$ cat src/rtl/trdb_branch_map.sv
// Branch map for trace packets: accumulates branch outcomes (1 = not taken)
// until the packet emitter flushes them, flagging outcomes dropped while full.
module trdb_branch_map #(
  parameter int MAP_LEN = 31
) (
  input  logic                           clk_i,
  input  logic                           rst_ni,
  input  logic                           valid_i,
  input  logic                           branch_taken_i,
  input  logic                           flush_i,
  output logic [MAP_LEN-1:0]             map_o,
  output logic [$clog2(MAP_LEN+1)-1:0]   branches_o,
  output logic                           is_full_o,
  output logic                           is_empty_o,
  output logic                           overflow_o
);

  localparam int CW = $clog2(MAP_LEN+1);

  logic [MAP_LEN-1:0] map_reg, map_next;
  logic [CW-1:0]      count_reg, count_next;
  logic               overflow_reg, overflow_next;
  logic               full;

  assign full = (count_reg == CW'(MAP_LEN));

  // A flush restarts the map; a branch in the same cycle lands in bit 0.
  // When full, count_reg matches no bit index, so the outcome is dropped.
  generate
    for (genvar gi = 0; gi < MAP_LEN; gi++) begin : g_bit
      assign map_next[gi] = flush_i
          ? ((gi == 0) && valid_i && !branch_taken_i)
          : ((valid_i && (count_reg == CW'(gi))) ? !branch_taken_i : map_reg[gi]);
    end
  endgenerate

  always_comb begin
    count_next = count_reg;
    if (flush_i) begin
      count_next = valid_i ? CW'(1) : '0;
    end else if (valid_i && !full) begin
      count_next = count_reg + CW'(1);
    end
  end

  assign overflow_next = valid_i && !flush_i && full;

  always_ff @(posedge clk_i or negedge rst_ni) begin
    if (!rst_ni) begin
      map_reg      <= '0;
      count_reg    <= '0;
      overflow_reg <= 1'b0;
    end else begin
      map_reg      <= map_next;
      count_reg    <= count_next;
      overflow_reg <= overflow_next;
    end
  end

  assign map_o      = map_reg;
  assign branches_o = count_reg;
  assign overflow_o = overflow_reg;
  assign is_full_o  = (count_reg == CW'(MAP_LEN));
  assign is_empty_o = (count_reg == '0);

endmodule
$ cat config.mk
export PLATFORM = asap7
export DESIGN_NAME = trdb_branch_map
export DESIGN_NICKNAME = d
export VERILOG_FILES = /design/src/rtl/trdb_branch_map.sv
export SDC_FILE = /design/constraint.sdc
export NUM_CORES = 1
export LEC_CHECK = 0
export ABC_AREA = 1
export BUFFER_PORTS_ARGS = -buffer_cell BUFx2_ASAP7_75t_R
export CAP_MARGIN = 20
export CORE_ASPECT_RATIO = 0.6
export CORE_MARGIN = 1.2
export CORE_UTILIZATION = 50
export CORNER = TC
export CTS_BUF_LIST = BUFx16f_ASAP7_75t_R
export CTS_CLUSTER_SIZE = 24
export DETAILED_ROUTE_END_ITERATION = 6
export PLACE_DENSITY = 0.73
export REMOVE_ABC_BUFFERS = 1
export SKIP_LAST_GASP = 1
export SYNTH_ARGS = -nofsm -noshare
export SYNTH_HDL_FRONTEND = slang
export SYNTH_SLANG_ARGS = --single-unit
export TNS_END_PERCENT = 30
$ cat constraint.sdc
# times in ps, capacitances in fF
create_clock -name clk_i -period 685 [get_ports clk_i]
set_input_delay 137 -clock clk_i [delete_from_list [all_inputs] [get_ports clk_i]]
set_output_delay 137 -clock clk_i [all_outputs]
set_load 1 [all_outputs]
==> tab_implementation.tex, run 1 <==
\begin{tabular}{lr}
\hline
Metric & Value \\
\hline
\multicolumn{2}{l}{\textbf{Floorplan}} \\
\quad Die Outline Area & about 110 um\^{}2 \\
\quad DIE WIDTH & 13.0 um \\
\quad Total core area & roughly 66 um\^{}2 \\
\quad Number of standard-cell rows in the floorplan & 23 \\
\quad Die extent in y & about 8.8 um \\
\quad Effective utilization at floorplan & 0.518 \\
\quad Io pins & between 40 and 50 \\
\multicolumn{2}{l}{\textbf{Critical path}} \\
\quad Worst-case reg-to-reg path depth & 3 \\
\quad Crit path buf inv count & 1 \\
\quad Cell type of the slowest stage on the worst timing path & DFFASRHQNx1 \\
\quad Crit-path cells & NAND2x2 > NOR2x1 > AND2x2 > BUFx2 \\
\quad Dominant delay contributor by cell family on the critical path & simple AND/OR/NAND/NOR gates \\
\quad Element type at the critical path start & flip-flop \\
\quad Critical path data arrival time & $\sim$270 ps \\
\quad Largest stage delay on the critical path & between 90 and 100 ps \\
\quad CP Depth & 4 \\
\quad Crit Path Category & reg2out \\
\quad Data required time of the critical path & $\sim$550 ps \\
\quad Worst Setup End Kind & output pin \\
\quad Maximum fanout encountered on the critical timing path & 5 \\
\multicolumn{2}{l}{\textbf{STA}} \\
\quad Total Neg Setup Slack & 0 ps \\
\quad Max-slew headroom & 0.409 \\
\quad Slew Viols, Final & 0 \\
\quad Max Clock Skew & just over 3 ps \\
\quad Setup repair after global routing missed its margin & no \\
\quad Fin crit period & slightly above 400 ps \\
\quad Transition at the pin with the smallest max-transition slack & between 150 and 200 ps \\
\quad Hold Violations, Final & 0 \\
\quad Peak clock frequency supported by timing & between 2000 and 2500 MHz \\
\quad Setup slack after layout & around 280 ps \\
\quad Final setup violation count & 0 \\
\quad Final critical-path share of the clock period & 0.595 \\
\multicolumn{2}{l}{\textbf{Placement}} \\
\quad Global placement routability congestion & about 0.51 \\
\quad Total half-perimeter wirelength after legalization and detailed placement & 456 um \\
\quad Cell total after placement & 358 \\
\quad Worst slack after detailed placement & around 320 ps \\
\quad Port buffer count & 43 \\
\multicolumn{2}{l}{\textbf{Clock network}} \\
\quad CTS H-tree lvls & 2 \\
\quad Clock latency reported for the late side of the worst-skew pair & $\sim$40 ps \\
\quad CTS Sinks & 37 \\
\quad Maximum clock path buffer count & 2 \\
\quad Setup fix buffers added after clock tree synthesis & 0 \\
\quad Post-cts sizing count & 0 \\
\quad TritonCTS clock tree & done \\
\quad Clock-pin slew of the registers on the worst-case setup and hold paths & roughly 11 ps \\
\quad Post-cts hold buffer count & 0 \\
\quad Clock buffers created by TritonCTS & 5 \\
\quad Buffer cell driving the clock tree root & BUFx16f \\
\multicolumn{2}{l}{\textbf{Synthesis}} \\
\quad Post-Synthesis Cell Area & about 34 um\^{}2 \\
\quad Synthesized area per cell & between 0.1 and 0.15 um\^{}2 \\
\quad Compound-cell area share of the yosys netlist & 0.164 \\
\quad Adder-Cell Fraction of Synth Area & 0 \\
\quad Largest family of logic cells by synthesized area & simple AND/OR/NAND/NOR gates \\
\quad Area fraction in and, or, nand and nor cells after synthesis & 0.321 \\
\quad Area share of xor/xnor cells in the synthesized design & 0 \\
\quad Yosys warning count & 1 \\
\quad Register bit total from synthesis & 37 \\
\quad Distinct cell type count after synthesis & 25 \\
\quad Post-Synthesis Cells & approximately 250 \\
\quad Register area share after synthesis & 0.412 \\
\multicolumn{2}{l}{\textbf{GRT}} \\
\quad M2 track utilization from global routing & 0.178 \\
\quad Most Used Layer, Global Route & M2 \\
\quad GRT M4 Usage & 0.0311 \\
\quad GRT Overall Usage & 0.0715 \\
\quad First-pass GRT wire length & 1050 um \\
\quad Pin count of the biggest net entering global routing & 38 \\
\quad Vias in the first global route & $\sim$2.2k \\
\quad Overall overflow remaining after global route & 0 \\
\quad M3 usage in global routing & 0.128 \\
\multicolumn{2}{l}{\textbf{Run}} \\
\quad Count of maximum capacitance violations & 0 \\
\multicolumn{2}{l}{\textbf{Route}} \\
\quad Residual DRC & 0 \\
\quad Sum of routed wire length over all layers & 649 um \\
\quad Wire per inst & $\sim$1.8 um \\
\quad Violation count after the first detailed-route iteration & 44 \\
\quad Pre-antenna DRT Iters & 4 \\
\quad Total number of vias & 2361 \\
\quad Remaining antenna violation count after routing & 0 \\
\quad Via-per-instance ratio & roughly 6.5 \\
\multicolumn{2}{l}{\textbf{Hold path}} \\
\quad Hold Crit Depth & 3 \\
\quad Class of the most critical hold timing path & reg2reg \\
\multicolumn{2}{l}{\textbf{Power}} \\
\quad Leakage component of the power & between 30 and 40 nW \\
\quad VDD IR max & around 3.3 mV \\
\quad Power per standard cell area & between 3000 and 4000 mW/mm\^{}2 \\
\multicolumn{2}{l}{\textbf{Run status}} \\
\quad Status & completed \\
\multicolumn{2}{l}{\textbf{Final layout}} \\
\quad Most common library cell in the layout ignoring fill and taps & BUFx2 \\
\quad Share of the core filled with cells in the final layout & 0.617 \\
\quad Ratio of cells with drive above 1 in the final layout & 0.303 \\
\quad Most frequent cells in the layout & BUFx2, DFFASRHQNx1, TIEHIx1, INVx1, NOR2x1 \\
\quad Net count of the finished layout & between 300 and 400 \\
\quad Area Growth Syn to Fin & 19.2\% \\
\quad \# diodes & 0 \\
\quad Non-filler instance count after layout & approximately 370 \\
\hline
\end{tabular}
==> path summary, 6_finish.rpt <==
kind | startpoint | endpoint | slack (ps)
worst max-delay path | branches_o[0] | is_empty_o | 277
worst min-delay path | map_o[0] | map_o[0] | 72
worst max register to register | branches_o[4] | map_o[1] | 406
worst min register to register | map_o[0] | map_o[0] | 72
max in group asynchronous | rst_ni | map_o[3] | 522
min in group asynchronous | rst_ni | map_o[1] | 123
==> layer usage <==
metal / wire length, um / up-vias
M1: - / 881
M4: 77 / 28
M7: 0 / -
M2: 269 / 1306
M3: 288 / 146
M6: 0 / 0
M5: 14 / 0
==> cell type report <==
class | count | area [um^2]
tie cells | 37 | 1.62
clock inverters | 3 | 0.175
multi-input cells | 153 | 16.5
flip-flops and latches | 37 | 14.0
well taps | 46 | 1.34
inverters | 42 | 2.16
fillers | 374 | 25.2
repair buffers | 43 | 3.13
clock buffers | 5 | 1.60
==> stage by stage <==
stage          power (W)  hold slack (ps)  instance area (um^2)
6_report        0.000140             72.3                  40.6
5_1_grt         0.000144             74.6                  40.6
4_1_cts         0.000140             72.3                  40.6
3_5_place_dp   0.0000613             71.7                  38.8
3_3_place_gp   0.0000611             71.7                  38.8
2_1_floorplan  0.0000557             72.3                  34.3
==> Yosys cell counts, drive strengths merged <==
| cell type | instances | area (um^2) |
|---|---|---|
| NOR2 | 50 | 5.31 |
| INV | 42 | 2.16 |
| DFFASRHQN | 37 | 14.0 |
| NAND2 | 28 | 2.92 |
| AND3 | 23 | 2.01 |
| AOI22 | 22 | 3.21 |
| BUF | 12 | 1.28 |
| OA21 | 9 | 0.919 |
| AO21 | 6 | 0.525 |
| AND2 | 5 | 0.437 |
| OAI21 | 5 | 0.583 |
| AOI21 | 3 | 0.350 |
| NAND3 | 1 | 0.160 |
| OR2 | 1 | 0.0875 |
| TIEHI | 1 | 0.0437 |
==> report_power, final <==
group / total (W) / internal [W] / switching, W
registers: 0.0000402 / 0.0000382 / 0.00000200
logic: 0.0000205 / 0.00000559 / 0.0000148
clock network: 0.0000789 / 0.0000515 / 0.0000274
==> tightest hold or removal path: stages, from the launching register on <==
cell and delay (ps):
DFFASRHQNx1 51, INVx1 12, NAND2x1 14, OAI21x1 8
==> kinds of logic (layout without fill, tap and decap cells) <==
logic type | count (synthesis) | after routing
other | 1 | 37
flip-flops | 37 | 37
AND/OR/NAND/NOR | 108 | 108
buffers and inverters | 54 | 93
AO/OA/AOI/OAI | 45 | 45
==> state kept, by name, indices dropped and copies added (netlist names) <==
signal      flops
branches_o      5
map_o          31
overflow_o      1
Power figures use the tool's default switching activity.
==> run 2: changes to the inputs <==
--- a/config.mk
+++ b/config.mk
@@ -15,7 +15,7 @@
 export CTS_BUF_LIST = BUFx16f_ASAP7_75t_R
 export CTS_CLUSTER_SIZE = 24
 export DETAILED_ROUTE_END_ITERATION = 6
-export PLACE_DENSITY = 0.73
+export PLACE_DENSITY = 0.76
 export REMOVE_ABC_BUFFERS = 1
 export SKIP_LAST_GASP = 1
 export SYNTH_ARGS = -nofsm -noshare
==> constraint.sdc (replaced) <==
# times in ps, capacitances in fF
create_clock -name clk_i -period 370 [get_ports clk_i]
set_input_delay 74 -clock clk_i [delete_from_list [all_inputs] [get_ports clk_i]]
set_output_delay 74 -clock clk_i [all_outputs]
set_load 1 [all_outputs]
==> run 2 against run 1 <==
Compared with the run above:
- critical path depth stayed put
- via count fell by 0.34%
- sequential share of layout area shrank 0.23 points
- wire length fell by 3.5%
- power up 83%
- first-iteration DRC count increased by 6.8%
- largest power group unchanged
- worst hold slack worse by 12 ps
==> tab_implementation.tex, run 2 (synthesis gave the netlist of run 1 again) <==
\begin{tabular}{lr}
\hline
Metric & Value \\
\hline
\multicolumn{2}{l}{\textbf{Clock network}} \\
\quad Buffer cell driving the clock tree root & BUFx16f \\
\quad Clock latency reported for the late side of the worst-skew pair & 40 ps (about the same) \\
\quad Post-cts hold buffer count & 0 (unchanged) \\
\quad CTS Sinks & 37 (unchanged) \\
\quad Post-cts sizing count & 0 (unchanged) \\
\quad CTS H-tree lvls & 2 (unchanged) \\
\quad Clock-pin slew of the registers on the worst-case setup and hold paths & 10 ps (about the same) \\
\quad Maximum clock path buffer count & 2 (unchanged) \\
\quad Setup fix buffers added after clock tree synthesis & 0 (unchanged) \\
\quad TritonCTS clock tree & done \\
\quad Clock buffers created by TritonCTS & 5 (unchanged) \\
\multicolumn{2}{l}{\textbf{Power}} \\
\quad Leakage component of the power & 32.3 nW (+1.3\%) \\
\quad Power per standard cell area & 6260 mW/mm\^{}2 (+82\%) \\
\quad VDD IR max & 5.26 mV (+59\%) \\
\multicolumn{2}{l}{\textbf{Critical path}} \\
\quad Cell type of the slowest stage on the worst timing path & DFFASRHQNx1 \\
\quad Critical path data arrival time & 265 ps (-6 ps) \\
\quad Worst Setup End Kind & output pin \\
\quad Maximum fanout encountered on the critical timing path & 5 (unchanged) \\
\quad Crit Path Category & reg2out \\
\quad Largest stage delay on the critical path & 100 ps (about the same) \\
\quad Element type at the critical path start & flip-flop \\
\quad R2r setup slk & 94 ps (-312 ps) \\
\quad Crit-path cells & NAND2x2 > NOR2x1 > AND2x2 > BUFx2 \\
\quad Data required time of the critical path & 296 ps (-252 ps) \\
\multicolumn{2}{l}{\textbf{Final layout}} \\
\quad Ratio of cells with drive above 1 in the final layout & 0.303 (about the same) \\
\quad Most frequent cells in the layout & BUFx2, INVx1, DFFASRHQNx1, TIEHIx1, NOR2x1 \\
\quad Net count of the finished layout & 327 (+0.93\%) \\
\quad Largest register FFs & 31 (unchanged) \\
\quad \# diodes & 0 (unchanged) \\
\quad Area Growth Syn to Fin & 20.1\% \\
\quad Most common library cell in the layout ignoring fill and taps & BUFx2 \\
\multicolumn{2}{l}{\textbf{STA}} \\
\quad Final critical-path share of the clock period & 0.916 \\
\quad Total Neg Setup Slack & 0 ps (unchanged) \\
\quad Final setup violation count & 0 (unchanged) \\
\quad Hold Violations, Final & 0 (unchanged) \\
\quad Fin crit period & 339 ps \\
\quad Setup repair after global routing missed its margin & no \\
\quad Slew Viols, Final & 0 (unchanged) \\
\quad Transition at the pin with the smallest max-transition slack & 175 ps (-14.7 ps) \\
\quad Setup slack after layout & 31.1 ps (-246 ps) \\
\quad Max Clock Skew & 2.09 ps (-0.939 ps) \\
\quad Max-slew headroom & 0.454 (+0.0458) \\
\quad Peak clock frequency supported by timing & roughly 3000 MHz \\
\multicolumn{2}{l}{\textbf{Placement}} \\
\quad Global placement routability congestion & 0.515 (+1.6\%) \\
\quad Port buffer count & 43 (unchanged) \\
\quad Total half-perimeter wirelength after legalization and detailed placement & 456 um (about the same) \\
\quad Worst slack after detailed placement & 73.9 ps (-248 ps) \\
\multicolumn{2}{l}{\textbf{Floorplan}} \\
\quad Io pins & 44 (unchanged) \\
\quad DIE WIDTH & 13.0 um (unchanged) \\
\quad Effective utilization at floorplan & 0.518 (unchanged) \\
\quad Die Outline Area & 115 um\^{}2 (unchanged) \\
\quad Total core area & 65.7 um\^{}2 (unchanged) \\
\quad Number of standard-cell rows in the floorplan & 23 (unchanged) \\
\quad Die extent in y & 8.79 um (unchanged) \\
\multicolumn{2}{l}{\textbf{Run status}} \\
\quad Status & completed \\
\multicolumn{2}{l}{\textbf{Route}} \\
\quad Remaining antenna violation count after routing & 0 (unchanged) \\
\quad Sum of routed wire length over all layers & 626 um (-3.5\%) \\
\quad Pre-antenna DRT Iters & 2 (-2) \\
\quad Residual DRC & 0 (unchanged) \\
\quad Total number of vias & 2353 (-0.34\%) \\
\quad Wire per inst & 1.70 um (-4.3\%) \\
\quad Violation count after the first detailed-route iteration & 47 (+6.8\%) \\
\quad Via-per-instance ratio & 6.38 (-1.1\%) \\
\multicolumn{2}{l}{\textbf{GRT}} \\
\quad Vias in the first global route & 2153 (-0.23\%) \\
\quad Pin count of the biggest net entering global routing & 38 (unchanged) \\
\quad Overall overflow remaining after global route & 0 (unchanged) \\
\quad GRT Overall Usage & 0.0707 (-0.000850) \\
\quad First-pass GRT wire length & 1040 um (-1.0\%) \\
\multicolumn{2}{l}{\textbf{Hold path}} \\
\quad Class of the most critical hold timing path & in2reg \\
\multicolumn{2}{l}{\textbf{Run}} \\
\quad Count of maximum capacitance violations & 0 (unchanged) \\
\hline
\end{tabular}
[run 2: critical path, delay by kind of cell (launching register included)]
kind | cells | cell delay (ps)
buffers and inverters | 1 | 19
flip-flops | 1 | 100
AND/OR/NAND/NOR | 3 | 105
[run 2: stage by stage]
| stage | hold WS [ps] | util | area (um^2) | std cells | total power [W] |
|---|---|---|---|---|---|
| floorplan | 52.8 | - | 34.3 | 269 | 0.000103 |
| global placement | 71.8 | 0.595 | 39.1 | 361 | 0.000114 |
| detailed placement | 72.4 | 0.595 | 39.1 | 361 | 0.000114 |
| CTS | 60.4 | 0.621 | 40.8 | 369 | 0.000257 |
| global route | 60.7 | 0.621 | 40.8 | 369 | 0.000263 |
| finish | 60.6 | 0.621 | 40.8 | 369 | 0.000255 |
[run 2: cell type report]
| type | instances | area [um^2] |
|---|---|---|
| Clock inverter | 3 | 0.131 |
| Sequential cell | 37 | 14.0 |
| Tap cell | 46 | 1.34 |
| Timing Repair Buffer | 46 | 3.46 |
| Tie cell | 37 | 1.62 |
| Clock buffer | 5 | 1.60 |
| Multi-Input combinational cell | 153 | 16.5 |
| Inverter | 42 | 2.16 |
| Fill cell | 363 | 24.9 |
[run 2: metal layers]
layer  share of wire  wire length (um)  vias up  track usage
M3              0.43               267      134        0.122
M7                 0                 0        -            0
M6                 0                 0        0            0
M5             0.027                17        0       0.0190
M1                 -                 -      887            -
M2              0.43               270     1307        0.179
M4              0.11                71       25       0.0283
[run 2: power by group]
part / switching (W) / internal, W / total (W)
Clock: 0.0000478 / 0.0000946 / 0.000142
Combinational: 0.0000288 / 0.0000113 / 0.0000402
Sequential: 0.00000218 / 0.0000708 / 0.0000730
[run 2: path summary, 6_finish.rpt]
kind                       depth (start not counted)            from          to
min reg2reg                                        3        map_o[0]    map_o[0]
min                                                3  branch_taken_i    map_o[0]
max reg2reg                                        3   branches_o[4]    map_o[4]
max                                                4   branches_o[1]  is_empty_o
min in group asynchronous                          1          rst_ni    map_o[1]
max in group asynchronous                          1          rst_ni   map_o[29]
==> run 3: changes to the inputs <==
--- a/config.mk
+++ b/config.mk
@@ -10,13 +10,11 @@
 export CAP_MARGIN = 20
 export CORE_ASPECT_RATIO = 0.6
 export CORE_MARGIN = 1.2
-export CORE_UTILIZATION = 50
+export CORE_UTILIZATION = 25
 export CORNER = TC
 export CTS_BUF_LIST = BUFx16f_ASAP7_75t_R
 export CTS_CLUSTER_SIZE = 24
 export DETAILED_ROUTE_END_ITERATION = 6
-export PLACE_DENSITY = 0.76
-export REMOVE_ABC_BUFFERS = 1
 export SKIP_LAST_GASP = 1
 export SYNTH_ARGS = -nofsm -noshare
 export SYNTH_HDL_FRONTEND = slang
==> constraint.sdc (replaced) <==
# times in ps, capacitances in fF
create_clock -name clk_i -period 370 [get_ports clk_i]
set_input_delay 74 -clock clk_i [delete_from_list [all_inputs] [get_ports clk_i]]
set_output_delay 74 -clock clk_i [all_outputs]
set_load 2 [all_outputs]
==> run 3 against run 2 <==
Compared with the run above:
- combinational power up 7.2%
- clock power up 5%
- clock skew up 0.32 ps
- highest routed layer unchanged
==> tab_implementation.tex, run 3 (synthesis gave the netlist of run 1 again) <==
\begin{tabular}{lr}
\hline
Metric & Value \\
\hline
\multicolumn{2}{l}{\textbf{Floorplan}} \\
\quad Effective utilization at floorplan & 0.262 (-0.255) \\
\quad Number of standard-cell rows in the floorplan & 32 (+39\%) \\
\quad Io pins & 44 (unchanged) \\
\quad DIE WIDTH & 17.5 um (+34\%) \\
\quad Total core area & 130 um\^{}2 (+97\%) \\
\quad Die extent in y & 11.4 um (+30\%) \\
\quad Die Outline Area & 200 um\^{}2 (+74\%) \\
\multicolumn{2}{l}{\textbf{GRT}} \\
\quad Pin count of the biggest net entering global routing & 38 (unchanged) \\
\quad Overall overflow remaining after global route & 0 (unchanged) \\
\quad GRT Overall Usage & 0.0443 (-0.0264) \\
\quad Vias in the first global route & 2123 (-1.4\%) \\
\quad First-pass GRT wire length & 1130 um (+8.3\%) \\
\multicolumn{2}{l}{\textbf{Route}} \\
\quad Violation count after the first detailed-route iteration & 34 (-28\%) \\
\quad Total number of vias & 2353 (unchanged) \\
\quad Sum of routed wire length over all layers & 721 um (+15\%) \\
\quad Via-per-instance ratio & 6.05 (-5.1\%) \\
\quad Wire per inst & 1.85 um (+9.3\%) \\
\quad M4 layer wire length in the routed design & 76 um (+7.0\%) \\
\quad Routed wl M3 & 307 um (+15\%) \\
\quad Residual DRC & 0 (unchanged) \\
\quad Pre-antenna DRT Iters & 2 (unchanged) \\
\quad Remaining antenna violation count after routing & 0 (unchanged) \\
\quad M2 layer wirelength in the final routing & 325 um (+20\%) \\
\multicolumn{2}{l}{\textbf{STA}} \\
\quad Max Clock Skew & 2.41 ps (+0.320 ps) \\
\quad Transition at the pin with the smallest max-transition slack & 172 ps (-2.67 ps) \\
\quad Hold Violations, Final & 0 (unchanged) \\
\quad Fin crit period & 307 ps (-32.0 ps) \\
\quad Peak clock frequency supported by timing & 3260 MHz (+10\%) \\
\quad Final critical-path share of the clock period & 0.829 (-0.0864) \\
\quad Setup repair after global routing missed its margin & no \\
\quad Setup slack after layout & 63.1 ps (+32.0 ps) \\
\quad Hold Worst Slack & 60.8 ps (+0.252 ps) \\
\quad Max-slew headroom & 0.463 (+0.00833) \\
\quad Total Neg Setup Slack & 0 ps (unchanged) \\
\quad Final setup violation count & 0 (unchanged) \\
\quad Slew Viols, Final & 0 (unchanged) \\
\multicolumn{2}{l}{\textbf{Final layout}} \\
\quad Net count of the finished layout & 329 (+0.61\%) \\
\quad Most frequent cells in the layout & BUFx2, DFFASRHQNx1, TIEHIx1, INVx1, NOR2x1 \\
\quad \# diodes & 0 (unchanged) \\
\quad Fillers & 589 (+62\%) \\
\quad Area Growth Syn to Fin & 22.3\% \\
\quad Ratio of cells with drive above 1 in the final layout & 0.317 (+0.0135) \\
\quad Largest register FFs & 31 (unchanged) \\
\quad Most common library cell in the layout ignoring fill and taps & BUFx2 \\
\multicolumn{2}{l}{\textbf{Run status}} \\
\quad Status & completed \\
\multicolumn{2}{l}{\textbf{Clock network}} \\
\quad Post-cts sizing count & 0 (unchanged) \\
\quad Maximum clock path buffer count & 2 (unchanged) \\
\quad CTS H-tree lvls & 2 (unchanged) \\
\quad Post-cts hold buffer count & 0 (unchanged) \\
\quad Setup fix buffers added after clock tree synthesis & 0 (unchanged) \\
\quad CTS Sinks & 37 (unchanged) \\
\quad Clock buffers created by TritonCTS & 5 (unchanged) \\
\quad TritonCTS clock tree & done \\
\quad Clock latency reported for the late side of the worst-skew pair & 41 ps (about the same) \\
\quad Buffer cell driving the clock tree root & BUFx16f \\
\quad Clock-pin slew of the registers on the worst-case setup and hold paths & 11 ps (about the same) \\
\multicolumn{2}{l}{\textbf{Critical path}} \\
\quad Cell type of the slowest stage on the worst timing path & DFFASRHQNx1 \\
\quad Dominant delay contributor by cell family on the critical path & flip-flops \\
\quad Most used cell along the critical path & NOR2x2 \\
\quad Maximum fanout encountered on the critical timing path & 5 (unchanged) \\
\quad Crit-path cells & BUFx3 > NOR2x2 > NAND2x2 > NOR2x2 > BUFx2 \\
\quad Largest stage delay on the critical path & 66 ps (-33 ps) \\
\quad Worst Setup End Kind & output pin \\
\quad Element type at the critical path start & flip-flop \\
\quad Critical path data arrival time & 233 ps (-32 ps) \\
\quad Crit Path Category & reg2out \\
\quad R2R Path Start & branches\_o[4] \\
\quad Crit path buf inv count & 2 (+1) \\
\quad Data required time of the critical path & 296 ps (about the same) \\
\quad Startpoint of the worst setup timing path & branches\_o[1] \\
\multicolumn{2}{l}{\textbf{Placement}} \\
\quad Port buffer count & 43 (unchanged) \\
\quad Total half-perimeter wirelength after legalization and detailed placement & 534 um (+17\%) \\
\quad Global placement routability congestion & 0.542 (+5.1\%) \\
\quad Worst slack after detailed placement & 83.5 ps (+9.59 ps) \\
\multicolumn{2}{l}{\textbf{Hold path}} \\
\quad Hold wc startpoint & branch\_taken\_i \\
\quad Class of the most critical hold timing path & in2reg \\
\multicolumn{2}{l}{\textbf{Run}} \\
\quad Count of maximum capacitance violations & 0 (unchanged) \\
\multicolumn{2}{l}{\textbf{Power}} \\
\quad Power per standard cell area & 6340 mW/mm\^{}2 (+1.4\%) \\
\quad Overall power of the completed layout & 0.000264 W (+3.3\%) \\
\quad Leakage component of the power & 32.8 nW (+1.5\%) \\
\quad VDD IR max & 2.75 mV (-48\%) \\
\hline
\end{tabular}
## run 3: cell count changes in the layout (fill, tap and decap cells not counted), sizes merged
| cell | previous run | this run |
|---|---|---|
| BUF | 51 | 53 |
## run 3: final timing paths
check | cells after the start | slack, ps | endpoint
setup / recovery | 5 | 63 | is_full_o
max in group asynchronous | 1 | 270 | map_o[18]
setup reg to reg | 4 | 93 | map_o[17]
hold reg to reg | 3 | 72 | map_o[0]
min in group asynchronous | 1 | 62 | map_o[10]
hold / removal | 3 | 61 | map_o[0]
## run 3: cell type report
class,instances,area [um^2],share of cell area
multi-input cells,153,16.5,0.397
flip-flops and latches,37,14.0,0.337
repair buffers,48,3.63,0.0872
inverters,42,2.16,0.0519
well taps,64,1.87,0.0448
tie cells,37,1.62,0.0389
clock buffers,5,1.60,0.0385
clock inverters,3,0.204,0.00491
## run 3: metal layers
metal | global-route usage | share of wire
M2 | 0.113 | 0.45
M5 | 0.00688 | 0.017
M4 | 0.0227 | 0.11
M6 | 0 | 0
M3 | 0.0750 | 0.43
M7 | 0 | 0
## run 3: per-stage QoR
step	util	std cells	cell area (um^2)
2_1_floorplan	-	281	35.6
3_3_place_gp	0.307	381	39.8
3_5_place_dp	0.307	381	39.8
4_1_cts	0.321	389	41.6
5_1_grt	0.321	389	41.6
6_report	0.321	389	41.6
## run 3: tightest hold or removal path: stages
cell,delay [ps]
BUFx2,15
AO21x1,15
OAI21x1,9
## run 3: power breakdown
group | internal (W) | switching [W]
Sequential | 0.0000707 | 0.00000134
Clock | 0.0000959 | 0.0000528
Combinational | 0.0000116 | 0.0000315
